File: src/rtl/pipe_stage_buf.sv
// Two-entry skid buffer for a pipeline stage register. MAIN drives the outputs and SKID absorbs
// one entry of overflow, so in_ready is a flop and has no combinational path from out_ready.
module pipe_stage_buf #(
  parameter int DATA_W = 128,
  parameter int CTRL_W = 4,
  parameter int RD_W   = 5
) (
  input  logic              clk,
  input  logic              rst,
  input  logic              flush,
  input  logic              in_valid,
  output logic              in_ready,
  input  logic [CTRL_W-1:0] in_ctrl,
  input  logic [RD_W-1:0]   in_rd,
  input  logic [DATA_W-1:0] in_data,
  output logic              out_valid,
  input  logic              out_ready,
  output logic [CTRL_W-1:0] out_ctrl,
  output logic [RD_W-1:0]   out_rd,
  output logic [DATA_W-1:0] out_data,
  output logic [1:0]        occupancy
);

  // The state is encoded as {skid_valid, main_valid}
  localparam logic [1:0] ST_EMPTY = 2'b00;
  localparam logic [1:0] ST_ONE   = 2'b01;
  localparam logic [1:0] ST_FULL  = 2'b11;

  logic              main_valid, skid_valid;
  logic [CTRL_W-1:0] main_ctrl, skid_ctrl;
  logic [RD_W-1:0]   main_rd, skid_rd;
  logic [DATA_W-1:0] main_data, skid_data;
  logic              accept, consume;

  assign accept  = in_valid & in_ready;
  assign consume = main_valid & out_ready;

  // NOTE: sequential state uses non-blocking assignments so every flop samples pre-edge values.
  always_ff @(posedge clk) begin
    if (rst) begin
      // NOTE: payload registers are zeroed on reset so the outputs read all-zero afterwards.
      main_valid <= 1'b0;
      skid_valid <= 1'b0;
      in_ready   <= 1'b1;
      main_ctrl  <= '0;
      main_rd    <= '0;
      main_data  <= '0;
      skid_ctrl  <= '0;
      skid_rd    <= '0;
      skid_data  <= '0;
    end else if (flush) begin
      main_valid <= 1'b0;
      skid_valid <= 1'b0;
      in_ready   <= 1'b1;
    end else begin
      case ({skid_valid, main_valid})
        ST_EMPTY: begin
          if (accept) begin
            main_valid <= 1'b1;
            main_ctrl  <= in_ctrl;
            main_rd    <= in_rd;
            main_data  <= in_data;
          end
        end
        ST_ONE: begin
          if (accept && consume) begin
            main_ctrl <= in_ctrl;
            main_rd   <= in_rd;
            main_data <= in_data;
          end else if (consume) begin
            main_valid <= 1'b0;
          end else if (accept) begin
            skid_valid <= 1'b1;
            in_ready   <= 1'b0;
            skid_ctrl  <= in_ctrl;
            skid_rd    <= in_rd;
            skid_data  <= in_data;
          end
        end
        ST_FULL: begin
          if (consume) begin
            skid_valid <= 1'b0;
            in_ready   <= 1'b1;
            main_ctrl  <= skid_ctrl;
            main_rd    <= skid_rd;
            main_data  <= skid_data;
          end
        end
        default: begin
          // SKID without MAIN is unreachable; recover to EMPTY.
          skid_valid <= 1'b0;
          in_ready   <= 1'b1;
        end
      endcase
    end
  end

  assign out_valid = main_valid;
  assign out_ctrl  = main_ctrl & {CTRL_W{main_valid}};
  assign out_rd    = main_rd;
  assign out_data  = main_data;
  assign occupancy = {1'b0, main_valid} + {1'b0, skid_valid};

endmodule

File: config.mk
export PLATFORM = ihp-sg13g2
export DESIGN_NAME = pipe_stage_buf
export DESIGN_NICKNAME = d
export VERILOG_FILES = /design/src/rtl/pipe_stage_buf.sv
export SDC_FILE = /design/constraint.sdc
export NUM_CORES = 1
export LEC_CHECK = 0
export ABC_CLOCK_PERIOD_IN_PS = 2400
export BUFFER_PORTS_ARGS = -buffer_cell sg13g2_buf_2
export CAP_MARGIN = 20
export CORE_MARGIN = 20
export CORE_UTILIZATION = 60
export CTS_CLUSTER_DIAMETER = 80
export DETAILED_ROUTE_END_ITERATION = 8
export GPL_ROUTABILITY_DRIVEN = 0
export PLACE_DENSITY = 0.85
export SLEW_MARGIN = 10
export SYNTH_ARGS = -nofsm -noshare
export SYNTH_HDL_FRONTEND = slang
export SYNTH_SLANG_ARGS = --single-unit
File: constraint.sdc
create_clock -name clk -period 2.4 [get_ports clk]
set_clock_uncertainty 0.2 [all_clocks]
set_input_delay 0.48 -clock clk [delete_from_list [all_inputs] [get_ports clk]]
set_output_delay 0.48 -clock clk [all_outputs]
set_load 0.01 [all_outputs]
# Word level (Yosys, flattened, before mapping)
# Index checks and enable logic that the tools add are counted.
[word_totals]
inputBits = 142
reg_bits = 277
elab_cells = 59
output_inout_bits = 141
[op_classes]
n_eq_ne = 9
reduce_logical = 9
bitwise = 7
muxes = 24
addsub = 1
[op_table]
columns = ["operator", "count"]
rows = [
  ["2-to-1 mux 128 bit", 3],
  ["one-hot mux 128 bit (3 select lines)", 1],
  ["2-to-1 mux 5 bit", 3],
  ["one-hot mux 5 bit (3 select lines)", 1],
  ["AND reduction 5 bit", 3],
  ["inequality test 2 bit (second input constant)", 7],
  ["2-to-1 mux 4 bit", 3],
  ["one-hot mux 4 bit (3 select lines)", 1],
  ["2-to-1 mux 1 bit", 9],
  ["one-hot mux 1 bit (3 select lines)", 2],
  ["bitwise AND 4 bit", 1],
  ["NOT 1 bit", 4],
  ["AND reduction 4 bit", 1],
  ["nonzero test 3 bit", 1],
  ["adder 1 x 1 -> 2 bit", 1],
  ["bitwise AND 1 bit", 2],
  ["equality test 2 x 1 -> 1 bit (second input constant)", 1],
  ["equality test 2 bit (second input constant)", 1],
  ["logical NOT 2 bit", 1],
  ["one-hot mux 1 bit (2 select lines)", 1],
  ["nonzero test 2 bit", 1],
  ["OR reduction 2 bit", 1],
  ["logical AND 1 bit", 1],
]

# Depth between registers and ports, before layout
# Gate-level depths: netlist (run 1).
[logic_depth]
word_depth = 5
depth_mapped = 8
ltp_nobuf = 4

# Worst setup path before layout (run 1)
# Ideal clock, no wire load.
[synth_timing]
kind = "input port to flip-flop"
startpoint = "in out_ready"
endpoint = "reg skid_ctrl[0]"
setup_slack_ps = 898
arrival_ps = 1174
path_stages = 6
cell_sequence = "nand2b_1 -> nor4_2 -> buf_8 -> buf_16 -> nand2_2 -> a21oi_2"
[synth_between]
elab_chain_cells = 4
[synth_lines]
columns = ["element", "line", "rtl"]
rows = [
  ["from (decl)", "17", "input logic out_ready,"],
  ["bitwise AND 1 bit (*)", "36", "assign consume = main_valid & out_ready;"],
  ["logical AND 1 bit", "66", "if (accept && consume) begin"],
  ["NOT 1 bit (no line)", "n/a", ""],
  ["AND reduction 5 bit (no line) (*)", "n/a", ""],
  ["to (signal assigned)", "75", "skid_ctrl <= in_ctrl;"],
  ["to (decl)", "30", "logic [CTRL_W-1:0] main_ctrl, skid_ctrl;"],
]
# Mark *: on every way between the ends. The rest lies on a longest branch, timed or not.
# A chain may end at the register's enable or synchronous reset.

# Final worst setup path (run 1)
[layout_timing]
startpoint = "reg skid_valid"
endpoint = "out occupancy[1]"
[layout_between]
elab_chain_cells = 1
[layout_lines]
columns = ["element", "line", "rtl"]
rows = [
  ["from (decl)", "29", "logic main_valid, skid_valid;"],
  ["from (signal assigned)", "43", "skid_valid <= 1'b0;"],
  ["from (signal assigned)", "53", "skid_valid <= 1'b0;"],
  ["from (signal assigned)", "73", "skid_valid <= 1'b1;"],
  ["adder 1 x 1 -> 2 bit", "102", "assign occupancy = {1'b0, main_valid} + {1'b0, skid_valid};"],
  ["to (decl)", "21", "output logic [1:0] occupancy"],
]
# Every way passes these cells.

==> impl_metrics.ini, run 1 <==
[clock_network]
post-cts-setup-buffers = 0
cts_inserted_buffers = 44
clk_latency_ps = 300
clock_tree.htree_level_count = 3
cts.sinks = 277
cts_tree = done
postCtsHoldBufs = 0
post_cts_resize_count = 0
worst_setup_hold_path_clk_slew_ps = 30
buffer_type_at_the_clock_tree_root = buf_8
bufs_on_longest_clock_path = 3

[floorplan]
floorplan.initialDensity_pct = 61.33
std_cell_rows = 53
die_w_um = 244.2
top_level_ports = 283
taps_inserted = 0
die_h_um = 244.2
die_area_um2 = 59610
design.core.area_um2 = 40770

[layout]
design.final.nets = 2206
proportion_of_layout_cells_with_a_drive_suffix_above_1_pct = 26.50
most-common-layout-cells = buf_2, dfrbpq_1, tiehi
layout_commonest_cell = buf_2
antenna_cells_inserted = 0
area_delta_synth_final_pct = 25.19

[sta]
finalCritPeriodShare_pct = 85.23
fanout_violations = 0
post-route-min-period_ps = 2046
max_slew_violation_count = 0
final_setup_viols = 0
measured_slew_at_the_worst_slew_check_pin_ps = 426.5
timing_hold_violations_final = 0
fin_tns_setup_ps = 0
postLayoutSetupSlackWorst_ps = 354.4
maxSlewHeadroom_pct = 82.99
fmax_mhz = 488.9
grt_setup_unrepaired = no

[grt]
grt_start_max_net_pins = 9
globalRouteTotalUtil_pct = 11.97
grt_pass1_wl_um = 83850
number_of_global_route_vias_before_repair = 12070
antenna_found_initial = 0
globalRouteOverflowTotal = 0

[critical_path]
critical_path.endpoint_type = output port
cp_slowest_stage_delay_ps = 400
crit_family = buffers and inverters
timing.critical_path.slowest_stage_cell = nand2_1
cp_cell_sequence = buf_1, nand2_1, inv_1, buf_2
worst_setup_path_start_kind = flop
critical_path_class = reg -> out
timing.critical_path.arrival_ps = 1370
cp_num_buf_inv = 3
worst-endpoint-required_ps = 1720
cp_max_fo = 8

[job]
cap_viol_max_count = 0

[detailed_routing]
totalWireLength_um = 54690
post_route_ant_nets = 0
routed_length_on_metal2_um = 29920
detailroute.via_count = 11600
drt_first_pass_iters = 5
wl_metal4_um = 2192
first_iter_violations = 762
wl_per_cell_um = 26.45
vias_per_cell = 5.609
routed-wl-metal3_um = 22570
drc = 0

[synthesis]
top_reg_cell_synth = dfrbpq_1
syn-mean-instance-area_um2 = 17.99
synth_instances = 1390
synth_top_cell_by_area = dfrbpq_1
synth.area.top_cells = dfrbpq_1, a221oi_1, a21oi_2
yosys.cell_types.count = 25
synth_largest_type_area_fraction_pct = 54.26
number_of_synthesized_register_bits = 277
yosys_warnings = 1
post_synth_instance_area_um2 = 25010
yosysSeqAreaShare_pct = 54.26

[placement]
dp.final_hpwl_um = 43390
placement.setup.worst_slack_ps = 372.9
buffer_ports.inserted = 282

[status]
run_status = finished clean

[power]
peak_supply_drop_mv = 9.482
power_leakage_nw = 811.0
power.density_nw_per_um2 = 361.2

[hold_path]
holdCritPathClass = reg -> reg
==> worst reg2reg max path: stages, from the launching register on <==
cell and delay, ps:
dfrbpq_1 250, buf_1 200, nand2_1 400, buf_1 280
buf_1 160, o21ai_1 190, a221oi_1 110
==> flip-flops by register name, summed over array words and instances, names as in the netlist <==
register    cells
main_ctrl       4
out_data      128
out_valid       1
skid_rd         5
skid_valid      1
out_rd          5
skid_ctrl       4
in_ready        1
skid_data     128
==> per-layer routing <==
metal   GRT usage (%)  vias up  share of wire (%)
Metal5              0        -                  0
Metal4         0.4660        0                4.0
Metal3          17.49      325                 41
Metal2          31.49     5260                 55
Metal1              -     6015                  -
==> worst paths after layout <==
kind                  from             to  slack, ps  depth (start not counted)
max             skid_valid   occupancy[1]        350                          4
min          skid_data[99]  skid_data[99]        100                          2
max reg2reg     skid_valid   out_data[45]        480                          6
min reg2reg  skid_data[99]  skid_data[99]        100                          2
==> synth_stat cells, types with 10 or more instances <==
cell and instances:
a21oi_1 38, a21oi_2 101, a221oi_1 137, buf_1 59, buf_16 10, buf_2 18, buf_4 20, buf_8 20
dfrbpq_1 277, inv_1 140, nand2_1 177, nand2_2 100, o21ai_1 141, or2_1 134
==> report_power, final <==
group	switching [W]	internal (W)
Combinational	0.000421	0.000282
Clock	0.00136	0.00272
Sequential	0.0000650	0.00647
Total	0.00184	0.00946
==> through the flow <==
step / instance area [um2] / hold slack (ps) / total power (W) / cells / util [%]
floorplan: 27010 / 75.39 / 0.006943 / 1666 / -
global placement: 29260 / 85.10 / 0.007242 / 2018 / 71.76
detailed placement: 29260 / 90.66 / 0.007265 / 2018 / 71.76
CTS: 31310 / 97.92 / 0.01132 / 2068 / 76.78
global route: 31310 / 110.0 / 0.01157 / 2068 / 76.78
finish: 31310 / 98.94 / 0.01131 / 2068 / 76.78
==> cell type report <==
class                      count  area (um2)
clock buffer                  50        2050
tie                          277        2010
inverter                     140       762.0
timing repair buffer         479        4053
multi-input combinational    845        8862
sequential                   277       13570
fill                        1661        9466
==> cells by family after synthesis <==
family	count (synthesis)	synth area share (%)
AND/OR/NAND/NOR	427	15.07
AO/OA/AOI/OAI	417	20.31
flip-flops	277	54.26
buffers and inverters	267	10.27
XOR/XNOR	1	0.05804
other	1	0.02902
Power figures use the tool's default switching activity.
==> run 2, diff against run 1 <==
ABC_AREA = 1   (was default)
CORE_MARGIN = default   (was 20)
CORE_UTILIZATION = 40   (was 60)
PLACE_DENSITY = 0.58   (was 0.85)
==> run 2 against run 1 <==
Effect of this change: die area increased by 55%; synthesized cell count increased by 42%; register-to-register slack got worse by 160 ps; first-iteration DRC count decreased by 15%; final cell count increased by 29%; clock power increased by 4%; critical endpoint is now out_ctrl[3]; fmax decreased by 3.2%; worst hold slack improved by 6.0 ps; largest cell class unchanged; highest routed layer unchanged.
==> impl_metrics.ini, run 2 <==
[floorplan]
top_level_ports = 283
taps_inserted = 0
die_h_um = 304.3
die_w_um = 304.3
die_area_um2 = 92600
std_cell_rows = 70
design.core.area_um2 = 71120
floorplan.initialDensity_pct = 40.79

[critical_path]
worst_setup_path_start_kind = flop
worst-endpoint-required_ps = 1720
critPathLaunch = out_valid
critical_path.endpoint_type = output port
critical_path_class = reg -> out
cp_max_fo = 8
timing.critical_path.arrival_ps = 1430
worstReg2RegStart = out_valid

[sta]
post-route-min-period_ps = 2113
fmax_mhz = 473.2
measured_slew_at_the_worst_slew_check_pin_ps = 318.2
finalCritPeriodShare_pct = 88.05
fanout_violations = 0
final_setup_viols = 0
max_slew_violation_count = 0
timing_hold_violations_final = 0
hold-worst-slack_ps = 105.0
fin_tns_setup_ps = 0
postLayoutSetupSlackWorst_ps = 286.8
grt_setup_unrepaired = no
maxSlewHeadroom_pct = 87.31

[synthesis]
post-synth-top-count-cell = nor2_1
synth_top_cell_by_area = dfrbpq_1
yosysSeqAreaShare_pct = 46.78
synth_largest_type_area_fraction_pct = 46.78
post_synth_instance_area_um2 = 29010
yosys_warnings = 1
synth.area.top_cells = dfrbpq_1, nor2_1, nor2b_1
synth_instances = 1974
netlist_top_cells_count = nor2_1, dfrbpq_1, nor2b_1
yosys.cell_types.count = 22
top_reg_cell_synth = dfrbpq_1
syn-mean-instance-area_um2 = 14.70
number_of_synthesized_register_bits = 277

[power]
power_switching_share_pct = 17.46
peak_supply_drop_mv = 4.424
net-switching-power_w = 0.002046
power.clock.fraction_pct = 36.2
power_frac_seq_pct = 55.8
p_total_w = 0.01172
power.density_nw_per_um2 = 330.6
power_leakage_nw = 2389
combPwrFrac_pct = 8.0
p_int_w = 0.009667

[clock_network]
worst_setup_hold_path_clk_slew_ps = 30
cts_inserted_buffers = 46
cts_tree = done
cts.sinks = 277
clk_latency_ps = 320
clock_tree.htree_level_count = 3
buffer_type_at_the_clock_tree_root = buf_8
post-cts-setup-buffers = 0
post_cts_resize_count = 0
bufs_on_longest_clock_path = 3
postCtsHoldBufs = 0

[detailed_routing]
vias_per_cell = 4.993
first_iter_violations = 647
wl_per_cell_um = 23.16
drc = 0
routed_length_on_metal2_um = 32930
detailroute.via_count = 13340
routed-wl-metal3_um = 28460
wl_metal4_um = 500
post_route_ant_nets = 0
drt_first_pass_iters = 4
totalWireLength_um = 61890

[layout]
multi_input_comb_area_um2 = 12590
area_delta_synth_final_pct = 22.15
fill_cells = 4311
proportion_of_layout_cells_with_a_drive_suffix_above_1_pct = 18.34
fin_util_pct = 49.82
antenna_cells_inserted = 0
design.final.nets = 2804
area_taken_by_flip_flops_and_latches_um2 = 13570
most-common-layout-cells = nor2_1, buf_2, dfrbpq_1, tiehi, nor2b_1
layout_commonest_cell = nor2_1

[grt]
globalRouteTotalUtil_pct = 8.732
globalRouteOverflowTotal = 0
grt_start_max_net_pins = 9
number_of_global_route_vias_before_repair = 14460
grt_pass1_wl_um = 96370
antenna_found_initial = 0

[placement]
buffer_ports.inserted = 282
dp.final_hpwl_um = 49960
placement.setup.worst_slack_ps = 280.4

[hold_path]
holdCritPathClass = reg -> reg
min_from = skid_ctrl[3]

[status]
run_status = finished clean

[job]
cap_viol_max_count = 0
[run 2: per-stage QoR]
| stage | instances | instance area [um2] |
|---|---|---|
| 2_1_floorplan | 2250 | 31010 |
| 5_1_grt | 2672 | 35440 |
| 3_5_place_dp | 2614 | 33310 |
| 3_3_place_gp | 2614 | 33310 |
| 4_1_cts | 2672 | 35440 |
| 6_report | 2672 | 35440 |
[run 2: area by class of cell]
type	instances	area share, %
sequential	277	38.29
timing repair buffer	518	12.20
clock inverter	8	0.1485
inverter	149	2.309
clock buffer	50	5.847
tie	277	5.673
multi-input combinational	1393	35.53
[run 2: logic make-up (layout without fill, tap and decap cells)]
logic type	count (synthesis)	in the layout	synth area share, %
XOR/XNOR	1	1	0.05003
AO/OA/AOI/OAI	141	141	4.428
AND/OR/NAND/NOR	1251	1251	38.92
buffers and inverters	303	725	9.800
other	1	277	0.02502
flip-flops	277	277	46.78
[run 2: layer usage]
metal   up-vias  share of wire [%]  track usage (%)
Metal4        0               0.81         0.009183
Metal3       93                 46            14.69
Metal5        -                  0                0
Metal2     5769                 53            20.79
Metal1     7478                  -                -
[run 2: critical path, cell delays in order (launching register included)]
cell	delay, ps
dfrbpq_1	310
buf_2	190
buf_1	190
buf_1	210
nand2_1	90
inv_1	40
buf_2	80
[run 2: power groups by stage]
stage	clock network, W	logic, W	registers, W
floorplan	0	0.000577	0.00660
global placement	0	0.000942	0.00658
detailed placement	0	0.000945	0.00659
CTS	0.00430	0.000950	0.00654
global route	0.00448	0.00106	0.00655
finish	0.00424	0.000942	0.00653
[run 2: path summary, 6_finish.rpt]
check,to,slack (ps),cells after the start
setup / recovery,out_ctrl[3],290,6
setup reg to reg,out_data[58],320,10
hold / removal,skid_ctrl[3],100,2
hold reg to reg,skid_ctrl[3],100,2
==> run 3, diff against run 2 <==
ABC_CLOCK_PERIOD_IN_PS = 2710   (was 2400)
SKIP_LAST_GASP = 1   (was default)
clock period = 2.71 ns   (was 2.4 ns; I/O delays follow)
==> run 3 against run 2 <==
Effect of this change: worst setup slack better by 320 ps; combinational power is 12% lower; power fell by 11%; die area stayed put; first-iteration DRC count shrank 22%; sequential power is 11% lower; critical path type unchanged; largest cell class unchanged; highest routed layer is now Metal5.
==> impl_metrics.ini, run 3 (synthesis results as in run 2) <==
[clock_network]
clock_tree.htree_level_count = 3
worst_setup_hold_path_clk_slew_ps = 30
postCtsHoldBufs = 0
cts_tree = done
bufs_on_longest_clock_path = 3
cts_inserted_buffers = 47
post-cts-setup-buffers = 0
cts.sinks = 277
post_cts_resize_count = 0
clk_latency_ps = 320
buffer_type_at_the_clock_tree_root = buf_8

[layout]
area_taken_by_flip_flops_and_latches_um2 = 13570
area_delta_synth_final_pct = 21.88
proportion_of_layout_cells_with_a_drive_suffix_above_1_pct = 18.14
layout_commonest_cell = nor2_1
most-common-layout-cells = nor2_1, buf_2, dfrbpq_1, tiehi, nor2b_1
multi_input_comb_area_um2 = 12590
antenna_cells_inserted = 0
design.final.nets = 2793
fill_cells = 4347

[floorplan]
taps_inserted = 0
std_cell_rows = 70
design.core.area_um2 = 71120
floorplan.initialDensity_pct = 40.79
top_level_ports = 283
die_h_um = 304.3
die_area_um2 = 92600
die_w_um = 304.3

[detailed_routing]
routed.top_layer = Metal5
drt_first_pass_iters = 7
totalWireLength_um = 61470
first_iter_violations = 504
drc = 0
wl_metal4_um = 802
wl_per_cell_um = 23.08
routed_length_on_metal2_um = 32850
routed-wl-metal3_um = 27770
post_route_ant_nets = 0
vias_per_cell = 4.984
detailroute.via_count = 13270

[critical_path]
worstReg2RegStart = out_valid
critical_path_class = reg -> out
worst_setup_path_start_kind = flop
critPathLaunch = out_valid
worst-endpoint-required_ps = 1970
timing.critical_path.arrival_ps = 1360
timing.reg2reg.worst_path_depth = 10
cp_max_fo = 8
timing.critical_path.to = out_ctrl[3]
critical_path.endpoint_type = output port
rr_endpoint = out_data[58]
r2r_slack_ps = 710

[grt]
grt_start_max_net_pins = 9
number_of_global_route_vias_before_repair = 14400
antenna_found_initial = 0
grt_pass1_wl_um = 96760
globalRouteOverflowTotal = 0
globalRouteTotalUtil_pct = 8.715

[sta]
measured_slew_at_the_worst_slew_check_pin_ps = 270.5
fin_tns_setup_ps = 0
timing_hold_violations_final = 0
postLayoutSetupSlackWorst_ps = 604.7
finalCritPeriodShare_pct = 77.69
fmax_mhz = 475.0
max_slew_violation_count = 0
maxSlewHeadroom_pct = 89.21
grt_setup_unrepaired = no
post-route-min-period_ps = 2105
fanout_violations = 0
final_setup_viols = 0

[hold_path]
holdCritPathClass = reg -> reg

[placement]
placement.setup.worst_slack_ps = 422.0
buffer_ports.inserted = 282
dp.final_hpwl_um = 49790

[status]
run_status = finished clean

[job]
cap_viol_max_count = 0

[power]
p_total_w = 0.01042
peak_supply_drop_mv = 3.554
power_leakage_nw = 2384
power.density_nw_per_um2 = 294.7
-- run 3: cell count changes in the layout (fill, tap and decap cells not counted), sizes merged --
| cell | before | now |
|---|---|---|
| inv | 157 | 159 |
| buf | 568 | 557 |
-- run 3: where the power goes --
group	internal, W	switching (W)	total (W)
Sequential	0.00574	0.0000481	0.00579
Combinational	0.000373	0.000455	0.000828
Clock	0.00248	0.00132	0.00380
-- run 3: how the worst min path moves through the flow --
stage,start,slack [ps],to,depth (start not counted)
3_5_place_dp,skid_rd[1],100,skid_rd[1],2
5_1_grt,skid_ctrl[3],130,skid_ctrl[3],2
3_3_place_gp,skid_rd[4],90,skid_rd[4],2
6_report,skid_rd[1],110,skid_rd[1],2
2_1_floorplan,skid_ctrl[3],80,skid_ctrl[3],2
4_1_cts,skid_rd[1],110,skid_rd[1],2
-- run 3: final cells by class --
class,instances,area share (%)
Timing Repair Buffer,506,11.89
Inverter,149,2.314
Sequential cell,277,38.38
Clock buffer,51,5.927
Tie cell,277,5.686
Clock inverter,10,0.1950
Multi-Input combinational cell,1393,35.61
-- run 3: through the flow --
step / hold WS, ps / area, um2 / instances / utilization, %
2_1_floorplan: 82.90 / 31010 / 2250 / -
3_3_place_gp: 92.70 / 33190 / 2602 / 46.67
3_5_place_dp: 101.0 / 33190 / 2602 / 46.67
4_1_cts: 108.7 / 35360 / 2663 / 49.71
5_1_grt: 127.0 / 35360 / 2663 / 49.71
6_report: 105.4 / 35360 / 2663 / 49.71
-- run 3: critical path, cell delays in order (launching register included) --
cell      delay, ps
dfrbpq_1        220
buf_1           220
buf_1           190
buf_1           200
nand2_1          90
inv_1            40
buf_2            80
-- run 3: metal layers --
metal	up-vias	GRT usage, %
Metal4	4	0.06887
Metal1	7447	-
Metal2	5706	20.73
Metal5	-	0
Metal3	115	14.63
